**config.mk**
```make
export PLATFORM = asap7
export DESIGN_NAME = hazard_ctrl_flat
export DESIGN_NICKNAME = d
export VERILOG_FILES = /design/src/rtl/hazard_ctrl_pkg.sv /design/src/rtl/hazard_ctrl_if.sv /design/src/rtl/hazard_match.sv /design/src/rtl/hazard_ctrl.sv /design/src/flat_wrapper.sv
export SDC_FILE = /design/constraint.sdc
export NUM_CORES = 1
export LEC_CHECK = 0
export ABC_CLOCK_PERIOD_IN_PS = 250
export BUFFER_PORTS_ARGS = -buffer_cell BUFx2_ASAP7_75t_R
export CORE_MARGIN = 1
export CORE_UTILIZATION = 35
export CORNER = BC
export CTS_BUF_LIST = BUFx4_ASAP7_75t_R BUFx8_ASAP7_75t_R
export DETAILED_ROUTE_END_ITERATION = 8
export PLACE_DENSITY = 0.69
export RECOVER_POWER = 100
export SLEW_MARGIN = 25
export SYNTH_ARGS = -nofsm -noshare
export SYNTH_HDL_FRONTEND = slang
export SYNTH_SLANG_ARGS = --single-unit
```
**constraint.sdc**
```tcl
# times in ps, capacitances in fF
create_clock -name clk -period 250 [get_ports clk]
set_input_delay 50 -clock clk [delete_from_list [all_inputs] [get_ports clk]]
set_output_delay 50 -clock clk [all_outputs]
set_load 2 [all_outputs]
```
**src/rtl/hazard_ctrl_pkg.sv**
```systemverilog
// Shared types and constants for the pipeline hazard controller:
// forwarding-select encoding, scoreboard entry layout and stage indices.
package hazard_ctrl_pkg;

    localparam int REG_AW_DEF = 5;

    // Scoreboard depth and stage slots, youngest first.
    localparam int SB_DEPTH = 3;
    localparam int SB_EX    = 0;
    localparam int SB_MEM   = 1;
    localparam int SB_WB    = 2;

    typedef enum logic [1:0] {
        FWD_RF    = 2'b00,
        FWD_EXMEM = 2'b01,
        FWD_MEMWB = 2'b10
    } fwd_sel_e;

    typedef struct packed {
        logic                  valid;
        logic [REG_AW_DEF-1:0] rd;
        logic                  we;
        logic                  is_load;
    } sb_entry_t;

    localparam sb_entry_t SB_EMPTY = '0;

    // Operand select for one source: the youngest in-flight producer wins,
    // and a producer already in WB is left to the regfile bypass.
    function automatic fwd_sel_e fwd_pick(input logic use_src,
                                          input logic hit_ex,
                                          input logic hit_mem);
        if (!use_src) return FWD_RF;
        if (hit_ex)   return FWD_EXMEM;
        if (hit_mem)  return FWD_MEMWB;
        return FWD_RF;
    endfunction

endpackage

```
**src/rtl/hazard_ctrl_if.sv**
```systemverilog
// Bundle of ID-stage instruction info, redirect input and the hazard
// controller's stall/flush/forward outputs.
interface hazard_ctrl_if #(
    parameter int REG_AW = 5,
    parameter int CNT_W  = 32
) ();
    import hazard_ctrl_pkg::*;

    logic              id_valid_i;
    logic [REG_AW-1:0] id_rs1_i;
    logic [REG_AW-1:0] id_rs2_i;
    logic              id_use_rs1_i;
    logic              id_use_rs2_i;
    logic [REG_AW-1:0] id_rd_i;
    logic              id_rd_we_i;
    logic              id_is_load_i;
    logic              ex_redirect_i;

    logic              stall_if_o;
    logic              stall_id_o;
    logic              flush_if_o;
    logic              flush_id_o;
    logic              bubble_ex_o;
    fwd_sel_e          fwd_rs1_o;
    fwd_sel_e          fwd_rs2_o;
    logic [CNT_W-1:0]  stall_cnt_o;

    // Pipeline side: supplies the ID instruction, consumes hazard decisions.
    modport master (
        output id_valid_i, id_rs1_i, id_rs2_i, id_use_rs1_i, id_use_rs2_i,
               id_rd_i, id_rd_we_i, id_is_load_i, ex_redirect_i,
        input  stall_if_o, stall_id_o, flush_if_o, flush_id_o, bubble_ex_o,
               fwd_rs1_o, fwd_rs2_o, stall_cnt_o
    );

    // Hazard controller side.
    modport slave (
        input  id_valid_i, id_rs1_i, id_rs2_i, id_use_rs1_i, id_use_rs2_i,
               id_rd_i, id_rd_we_i, id_is_load_i, ex_redirect_i,
        output stall_if_o, stall_id_o, flush_if_o, flush_id_o, bubble_ex_o,
               fwd_rs1_o, fwd_rs2_o, stall_cnt_o
    );

endinterface

```
**src/rtl/hazard_match.sv**
```systemverilog
// Register-dependency compare of one source index against one scoreboard
// entry. x0 is hardwired zero, so it never creates a dependency.
module hazard_match
    import hazard_ctrl_pkg::*;
(
    input  logic [REG_AW_DEF-1:0] src_i,
    input  sb_entry_t             entry_i,
    output logic                  hit_o
);

    assign hit_o = entry_i.valid && entry_i.we &&
                   (entry_i.rd == src_i) && (src_i != '0);

endmodule

```
**src/rtl/hazard_ctrl.sv**
```systemverilog
// In-order pipeline hazard controller: load-use stall, redirect flush,
// EX operand forwarding selects and a saturating load-use stall counter.
module hazard_ctrl
    import hazard_ctrl_pkg::*;
#(
    parameter int REG_AW = REG_AW_DEF,
    parameter int CNT_W  = 32
) (
    input  logic         clk,
    input  logic         rst_n,
    hazard_ctrl_if.slave hz
);

    // Scoreboard entries are laid out with a fixed index width.
    if (REG_AW != REG_AW_DEF) begin : g_aw_check
        $error("hazard_ctrl: REG_AW must equal REG_AW_DEF");
    end

    sb_entry_t        sb_q [SB_DEPTH];
    sb_entry_t        sb_d [SB_DEPTH];
    fwd_sel_e         fwd_rs1_q, fwd_rs1_d;
    fwd_sel_e         fwd_rs2_q, fwd_rs2_d;
    logic [CNT_W-1:0] stall_cnt_q, stall_cnt_d;

    logic rs1_hit_ex, rs2_hit_ex, rs1_hit_mem, rs2_hit_mem;
    logic luse;
    logic stall, flush, bubble;

    hazard_match u_rs1_ex  (.src_i(hz.id_rs1_i), .entry_i(sb_q[SB_EX]),  .hit_o(rs1_hit_ex));
    hazard_match u_rs2_ex  (.src_i(hz.id_rs2_i), .entry_i(sb_q[SB_EX]),  .hit_o(rs2_hit_ex));
    hazard_match u_rs1_mem (.src_i(hz.id_rs1_i), .entry_i(sb_q[SB_MEM]), .hit_o(rs1_hit_mem));
    hazard_match u_rs2_mem (.src_i(hz.id_rs2_i), .entry_i(sb_q[SB_MEM]), .hit_o(rs2_hit_mem));

    // A load in EX cannot forward in time to the ID instruction that reads it.
    assign luse = hz.id_valid_i && sb_q[SB_EX].is_load &&
                  ((hz.id_use_rs1_i && rs1_hit_ex) || (hz.id_use_rs2_i && rs2_hit_ex));

    // Pipeline control; a redirect squashes the stalled instruction anyway,
    // so it overrides a simultaneous load-use stall.
    always_comb begin
        stall  = 1'b0;
        flush  = 1'b0;
        bubble = 1'b0;
        if (hz.ex_redirect_i) begin
            flush  = 1'b1;
            bubble = 1'b1;
        end else if (luse) begin
            stall  = 1'b1;
            bubble = 1'b1;
        end
    end

    // Next-state: advance the scoreboard, pick forwarding for the instruction
    // entering EX, count load-use stall cycles without wrapping.
    always_comb begin
        sb_d[SB_WB]  = sb_q[SB_MEM];
        sb_d[SB_MEM] = sb_q[SB_EX];
        sb_d[SB_EX]  = SB_EMPTY;
        if (!bubble) begin
            sb_d[SB_EX].valid   = hz.id_valid_i;
            sb_d[SB_EX].rd      = hz.id_rd_i;
            sb_d[SB_EX].we      = hz.id_rd_we_i;
            sb_d[SB_EX].is_load = hz.id_is_load_i;
        end

        fwd_rs1_d = FWD_RF;
        fwd_rs2_d = FWD_RF;
        if (!bubble) begin
            fwd_rs1_d = fwd_pick(hz.id_use_rs1_i, rs1_hit_ex, rs1_hit_mem);
            fwd_rs2_d = fwd_pick(hz.id_use_rs2_i, rs2_hit_ex, rs2_hit_mem);
        end

        stall_cnt_d = stall_cnt_q;
        if (stall && !(&stall_cnt_q)) begin
            stall_cnt_d = stall_cnt_q + CNT_W'(1);
        end
    end

    // State registers with synchronous active-low reset.
    always_ff @(posedge clk) begin
        if (!rst_n) begin
            for (int i = 0; i < SB_DEPTH; i++) begin
                sb_q[i] <= SB_EMPTY;
            end
            fwd_rs1_q   <= FWD_RF;
            fwd_rs2_q   <= FWD_RF;
            stall_cnt_q <= '0;
        end else begin
            for (int i = 0; i < SB_DEPTH; i++) begin
                sb_q[i] <= sb_d[i];
            end
            fwd_rs1_q   <= fwd_rs1_d;
            fwd_rs2_q   <= fwd_rs2_d;
            stall_cnt_q <= stall_cnt_d;
        end
    end

    assign hz.stall_if_o  = stall;
    assign hz.stall_id_o  = stall;
    assign hz.flush_if_o  = flush;
    assign hz.flush_id_o  = flush;
    assign hz.bubble_ex_o = bubble;
    assign hz.fwd_rs1_o   = fwd_rs1_q;
    assign hz.fwd_rs2_o   = fwd_rs2_q;
    assign hz.stall_cnt_o = stall_cnt_q;

endmodule
```
**src/flat_wrapper.sv**
```systemverilog
// flat-port wrapper written by rule: the top's interface ports become plain ports
module hazard_ctrl_flat import hazard_ctrl_pkg::*;
#(
    parameter int REG_AW = REG_AW_DEF,
    parameter int CNT_W  = 32
)
  (clk, rst_n, hz_id_valid_i, hz_id_rs1_i, hz_id_rs2_i, hz_id_use_rs1_i, hz_id_use_rs2_i, hz_id_rd_i, hz_id_rd_we_i, hz_id_is_load_i, hz_ex_redirect_i, hz_stall_if_o, hz_stall_id_o, hz_flush_if_o, hz_flush_id_o, hz_bubble_ex_o, hz_fwd_rs1_o, hz_fwd_rs2_o, hz_stall_cnt_o);
  hazard_ctrl_if #(.REG_AW(REG_AW), .CNT_W(CNT_W)) hz_i ();
  input  logic clk;
  input  logic rst_n;
  input wire logic [$bits(hz_i.id_valid_i)-1:0] hz_id_valid_i;
  input wire logic [$bits(hz_i.id_rs1_i)-1:0] hz_id_rs1_i;
  input wire logic [$bits(hz_i.id_rs2_i)-1:0] hz_id_rs2_i;
  input wire logic [$bits(hz_i.id_use_rs1_i)-1:0] hz_id_use_rs1_i;
  input wire logic [$bits(hz_i.id_use_rs2_i)-1:0] hz_id_use_rs2_i;
  input wire logic [$bits(hz_i.id_rd_i)-1:0] hz_id_rd_i;
  input wire logic [$bits(hz_i.id_rd_we_i)-1:0] hz_id_rd_we_i;
  input wire logic [$bits(hz_i.id_is_load_i)-1:0] hz_id_is_load_i;
  input wire logic [$bits(hz_i.ex_redirect_i)-1:0] hz_ex_redirect_i;
  output wire logic [$bits(hz_i.stall_if_o)-1:0] hz_stall_if_o;
  output wire logic [$bits(hz_i.stall_id_o)-1:0] hz_stall_id_o;
  output wire logic [$bits(hz_i.flush_if_o)-1:0] hz_flush_if_o;
  output wire logic [$bits(hz_i.flush_id_o)-1:0] hz_flush_id_o;
  output wire logic [$bits(hz_i.bubble_ex_o)-1:0] hz_bubble_ex_o;
  output wire logic [$bits(hz_i.fwd_rs1_o)-1:0] hz_fwd_rs1_o;
  output wire logic [$bits(hz_i.fwd_rs2_o)-1:0] hz_fwd_rs2_o;
  output wire logic [$bits(hz_i.stall_cnt_o)-1:0] hz_stall_cnt_o;
  assign hz_i.id_valid_i = hz_id_valid_i;
  assign hz_i.id_rs1_i = hz_id_rs1_i;
  assign hz_i.id_rs2_i = hz_id_rs2_i;
  assign hz_i.id_use_rs1_i = hz_id_use_rs1_i;
  assign hz_i.id_use_rs2_i = hz_id_use_rs2_i;
  assign hz_i.id_rd_i = hz_id_rd_i;
  assign hz_i.id_rd_we_i = hz_id_rd_we_i;
  assign hz_i.id_is_load_i = hz_id_is_load_i;
  assign hz_i.ex_redirect_i = hz_ex_redirect_i;
  assign hz_stall_if_o = hz_i.stall_if_o;
  assign hz_stall_id_o = hz_i.stall_id_o;
  assign hz_flush_if_o = hz_i.flush_if_o;
  assign hz_flush_id_o = hz_i.flush_id_o;
  assign hz_bubble_ex_o = hz_i.bubble_ex_o;
  assign hz_fwd_rs1_o = hz_i.fwd_rs1_o;
  assign hz_fwd_rs2_o = hz_i.fwd_rs2_o;
  assign hz_stall_cnt_o = hz_i.stall_cnt_o;
  hazard_ctrl #(.REG_AW(REG_AW), .CNT_W(CNT_W)) u_core (.clk(clk), .rst_n(rst_n), .hz(hz_i));
endmodule
```
### Word level (Yosys, flattened, before mapping)

Memories as Yosys holds them, arrays and structs flattened.
Index checks and enable logic that the tools add are counted.

| word-level totals | value |
|---|---|
| register bits after elaboration | 36 |
| latch bits | 0 |
| bits in writable memories | 24 |
| ROM bits | 0 |
| bits of input ports | 23 |
| output and inout port bits | 41 |
| word-level logic and storage cells | 74 |
| memories kept | 1 |

Memory list:

| name | depth | bits a word | rd ports | clocked after Yosys merged registers in | wr ports | line | RTL |
|---|---|---|---|---|---|---|---|
| u_core.sb_q | 3 | 8 | 2 | 0 | 3 | hazard_ctrl.sv:19 | `sb_entry_t sb_q [SB_DEPTH];` |

| operators by class | value |
|---|---|
| add/sub/neg operators | 1 |
| $mul | 0 |
| divide/modulo/power cells | 0 |
| magnitude comparators | 0 |
| eq/ne operators | 4 |
| shifts and indexed selects | 0 |
| multiplexer cells | 40 |
| bitwise operators | 4 |
| reductions and logical operators | 21 |

Operator list:

| kind | count |
|---|---|
| adder 32 x 1 -> 32 bit (second input constant) | 1 |
| 2-to-1 mux 8 bit | 4 |
| AND reduction 32 bit | 1 |
| 2-to-1 mux 1 bit | 24 |
| 2-to-1 mux 2 bit | 12 |
| equality test 5 bit | 4 |
| logical AND 1 bit | 15 |
| nonzero test 5 bit | 2 |
| OR 1 bit | 3 |
| OR reduction 2 bit | 1 |
| zero test 1 bit | 1 |
| logical OR 1 bit | 1 |
| inverter 1 bit | 1 |

### Logic depth before layout (Yosys ltp)

| logic depth | value |
|---|---|
| depth after elaboration | 17 |
| depth in mapped cells | 9 |
| gate-level depth less buffers | 7 |

### Modules after synthesis

Synthesis repeated with hierarchy kept, for this count alone.

| unflattened totals | value |
|---|---|
| cell total of the unflattened synthesis | 314 |
| area, all modules | 39.570 um^2 |

By module, submodules not included:

| module | times used | cells each | area each (um^2) | sequential area each (um^2) |
|---|---|---|---|---|
| hazard_ctrl | 1 | 270 | 34.438 | 15.163 |
| hazard_match | 4 | 11 | 1.283 | 0.000 |

### Worst setup path after synthesis

No wires, ideal clock.

| timing | value |
|---|---|
| path kind | reg-to-output |
| start point | mem u_core.sb_q[0][6] (netlist bit) |
| end point | out hz_stall_if_o |
| data arrival time | 192.6 ps |
| data required time | 200.0 ps |
| slack | 7.4 ps |
| stages on the path, launching flop included | 8 |
| buffers on the path | 2 |
| cell sequence | DFFHQNx1 > XNOR2x1 > OR3x1 > OR4x1 > AO21x1 > BUFx2 > INVx2 > BUFx2 |

RTL lines:

| element | line | RTL |
|---|---|---|
| start, declared | hazard_ctrl.sv:19 |  |
| end, declared | flat_wrapper.sv:20 | `output wire logic [$bits(hz_i.stall_if_o)-1:0] hz_stall_if_o;` |

==> flow_summary.yaml <==
status:
  status: "complete, but fails checks"
  violations: "negative setup slack"
synthesis:
  synth_top_area_frac: 0.3819
  synth_warnings: 1
  synthCells: 298
  synth-seq-cells: 51
  synth.distinct_cells: 30
  yosysSeqAreaShare: 0.3819
  yosysTopAreaCell: "DFFHQNx1"
  synthesis.nets: 321
  avgSynthCellArea_um2: 0.1307
  netlist_top_cells_area: "DFFHQNx1 (38%), XOR2x2 (7.4%), OA211x2 (6.6%)"
  ys.flop_type: "DFFHQNx1"
  synthesis.area_um2: 38.94
  yosysMostFrequentCell: "DFFHQNx1"
  postSynth.asyncResetShare: 0
  synthTopCellsByCount: "DFFHQNx1 (51), INVx1 (41), OA211x2 (22), OAI21x1 (22), OR3x1 (20)"
die:
  die_area_um2: 157.5
  design.core.area_um2: 107.5
  start_util: 0.3623
  io_pins: 64
  die_w_um: 12.55
  rows: 38
  die_h_um: 12.55
job:
  maxCapViolations: 0
timing:
  slew_headroom: 0.7741
  setup_violations: 4
  worst_slack_ps: -13.70
  worst_pin_slew_ps: 72.29
  period_share: 1.055
  max_freq_ghz: 3.792
  final.min_clock_period_ps: 263.7
  slew_violations: 0
  hold_violations: 0
  skew_ps: 3.377
  hold_ws_ps: 16.36
  rsz0062_at_grt: "true"
global_route:
  track_usage: 0.06169
  grt_max_degree: 33
  grt_pass1_wl_um: 1318
  overflow: 0
  grt_pass1_vias: 2935
worst_setup_path:
  cp-start-kind: "flip-flop"
  timing.rr.start: "u_core.sb_q[0][5]"
  startpoint: "u_core.sb_q[0][5]"
  endpoint_kind: "primary output"
  cp_cell_sequence: "XOR2x2, NAND2x1, OR4x1, BUFx3, AOI21x1, OR2x2, BUFx3"
  cpMaxStageDelayCell: "DFFHQNx1"
  critical-path-top-delay-family: "simple AND/OR/NAND/NOR gates"
  crit_buf_inv: 2
  worstPathRequired_ps: 200
  crit_type: "reg2out"
  cp_max_fo: 4
  worst_path_most_repeated_cell: "BUFx3"
  crit_arrival_ps: 214
  max_stage_delay_ps: 49
drt:
  dr.pass1.iters: 3
  routedWlPerCell_um: 1.739
  vias_per_cell: 6.453
  via_count: 2994
  drcViolationCount: 0
  drt-initial-drc-count: 57
  drt-total-wl_um: 807
  antenna_left: 0
final_layout:
  nets: 410
  insertedDiodeCount: 0
  finish.cell_count_without_fillers: 464
  drive_gt1_frac: 0.4613
  finish.utilization: 0.4474
  area_growth_pct: 23.47
clock_tree:
  clk_pin_slew_ps: 22
  h-tree-depth: 2
  cts_sinks: 51
  cts_buffers: 5
  clk_latency_ps: 44
  clk_path_buf_depth: 2
  tritoncts: "built"
  root_buffer: "BUFx4"
placement:
  pre_cts_ws_ps: -0.3702
  dp_hpwl_um: 624.3
  port-buffer-count: 63
  gp_congestion: 0.5216
  dp_cells: 448
worst_hold_path:
  hold_path.class: "in2reg"
  hold_start: "hz_id_is_load_i"
pwr:
  powerDensity_nw_per_um2: 10820
  p_leak_nw: 31.54
  seqPwrFrac: 0.598
  p_sw_mw: 0.1178
  p_sw_frac: 0.2262
  ir_drop_mv: 3.919
  power.internal_mw: 0.4027
  p_clk_frac: 0.314
  combPwrFrac: 0.088
sequential cells by signal, indices dropped and copies added (netlist names):
name	flops
u_core.hz.fwd_rs2_o	2
u_core.hz.fwd_rs1_o	2
u_core.sb_q	15
u_core.hz.stall_cnt_o	32
area by class of cell:
type | instances | area [µm²]
tap | 76 | 2.216
clock inverter | 1 | 0.05832
sequential | 51 | 14.87
fill | 566 | 59.40
inverter | 42 | 1.866
clock buffer | 7 | 0.7144
timing repair buffer | 101 | 7.655
multi-input combinational | 186 | 20.70
power by group through the flow:
stage                     clock [mW]  combinational (mW)  sequential, mW
after global routing           0.174              0.0475           0.311
after global placement             0              0.0434           0.324
final                          0.164              0.0457           0.311
after detailed placement           0              0.0437           0.324
after floorplan                    0              0.0303           0.323
after CTS                      0.167              0.0459           0.311
through the flow:
step,total power [mW],area [µm²],setup TNS (ps)
floorplan,0.3537,38.94,0
global placement,0.3674,46.80,0
detailed placement,0.3677,46.80,-0.3702
CTS,0.5240,48.58,-28.56
global route,0.5332,48.08,-59.21
finish,0.5205,48.08,-29.62
worst paths after layout:
kind              slack, ps  cells after the start                   endpoint
setup / recovery        -14                      7             hz_bubble_ex_o
setup reg to reg         -4                      8  u_core.hz.stall_cnt_o[31]
hold reg to reg          41                      1  u_core.hz.stall_cnt_o[31]
hold / removal           16                      2          u_core.sb_q[0][0]
placed cells by master (no fill, tap or decap), types with 3 or more instances in the layout:
cell,instances
AND2x2,13
AND3x1,7
AND4x1,3
AND5x1,3
AO21x1,5
AOI211x1,3
AOI21x1,3
BUFx2,85
BUFx3,15
BUFx4,7
DFFHQNx1,51
INVx1,41
NAND2x1,7
NOR2x1,11
OA211x2,22
OA21x2,3
OAI21x1,22
OR2x2,8
OR3x1,20
OR4x1,18
OR5x1,12
XOR2x2,18
cell families after synthesis:
kind of cell           synth area share
AND/OR/NAND/NOR                  0.2699
buffers and inverters           0.09098
AO/OA/AOI/OAI                    0.1786
flip-flops                       0.3819
XOR/XNOR                        0.07862
per-layer routing:
metal | wire length, µm | global-route usage | part of all wire | vias up
M7 | 0 | 0 | 0 | -
M6 | 0 | 0 | 0 | 0
M5 | 15 | 0.01100 | 0.019 | 0
M4 | 74 | 0.02181 | 0.092 | 24
M3 | 391 | 0.1280 | 0.48 | 172
M2 | 327 | 0.1374 | 0.41 | 1583
M1 | - | - | - | 1215
what timing repair did:
item / 4_1_cts / 5_1_grt
setup endpoints to repair: 3 / 3
cloned: 0 / 0
resized for setup: 7 / 0
hold buffers: 0 / 0
setup buffers: 8 / 0
pin swaps: 9 / 0
(Power assumes the default switching activity.)
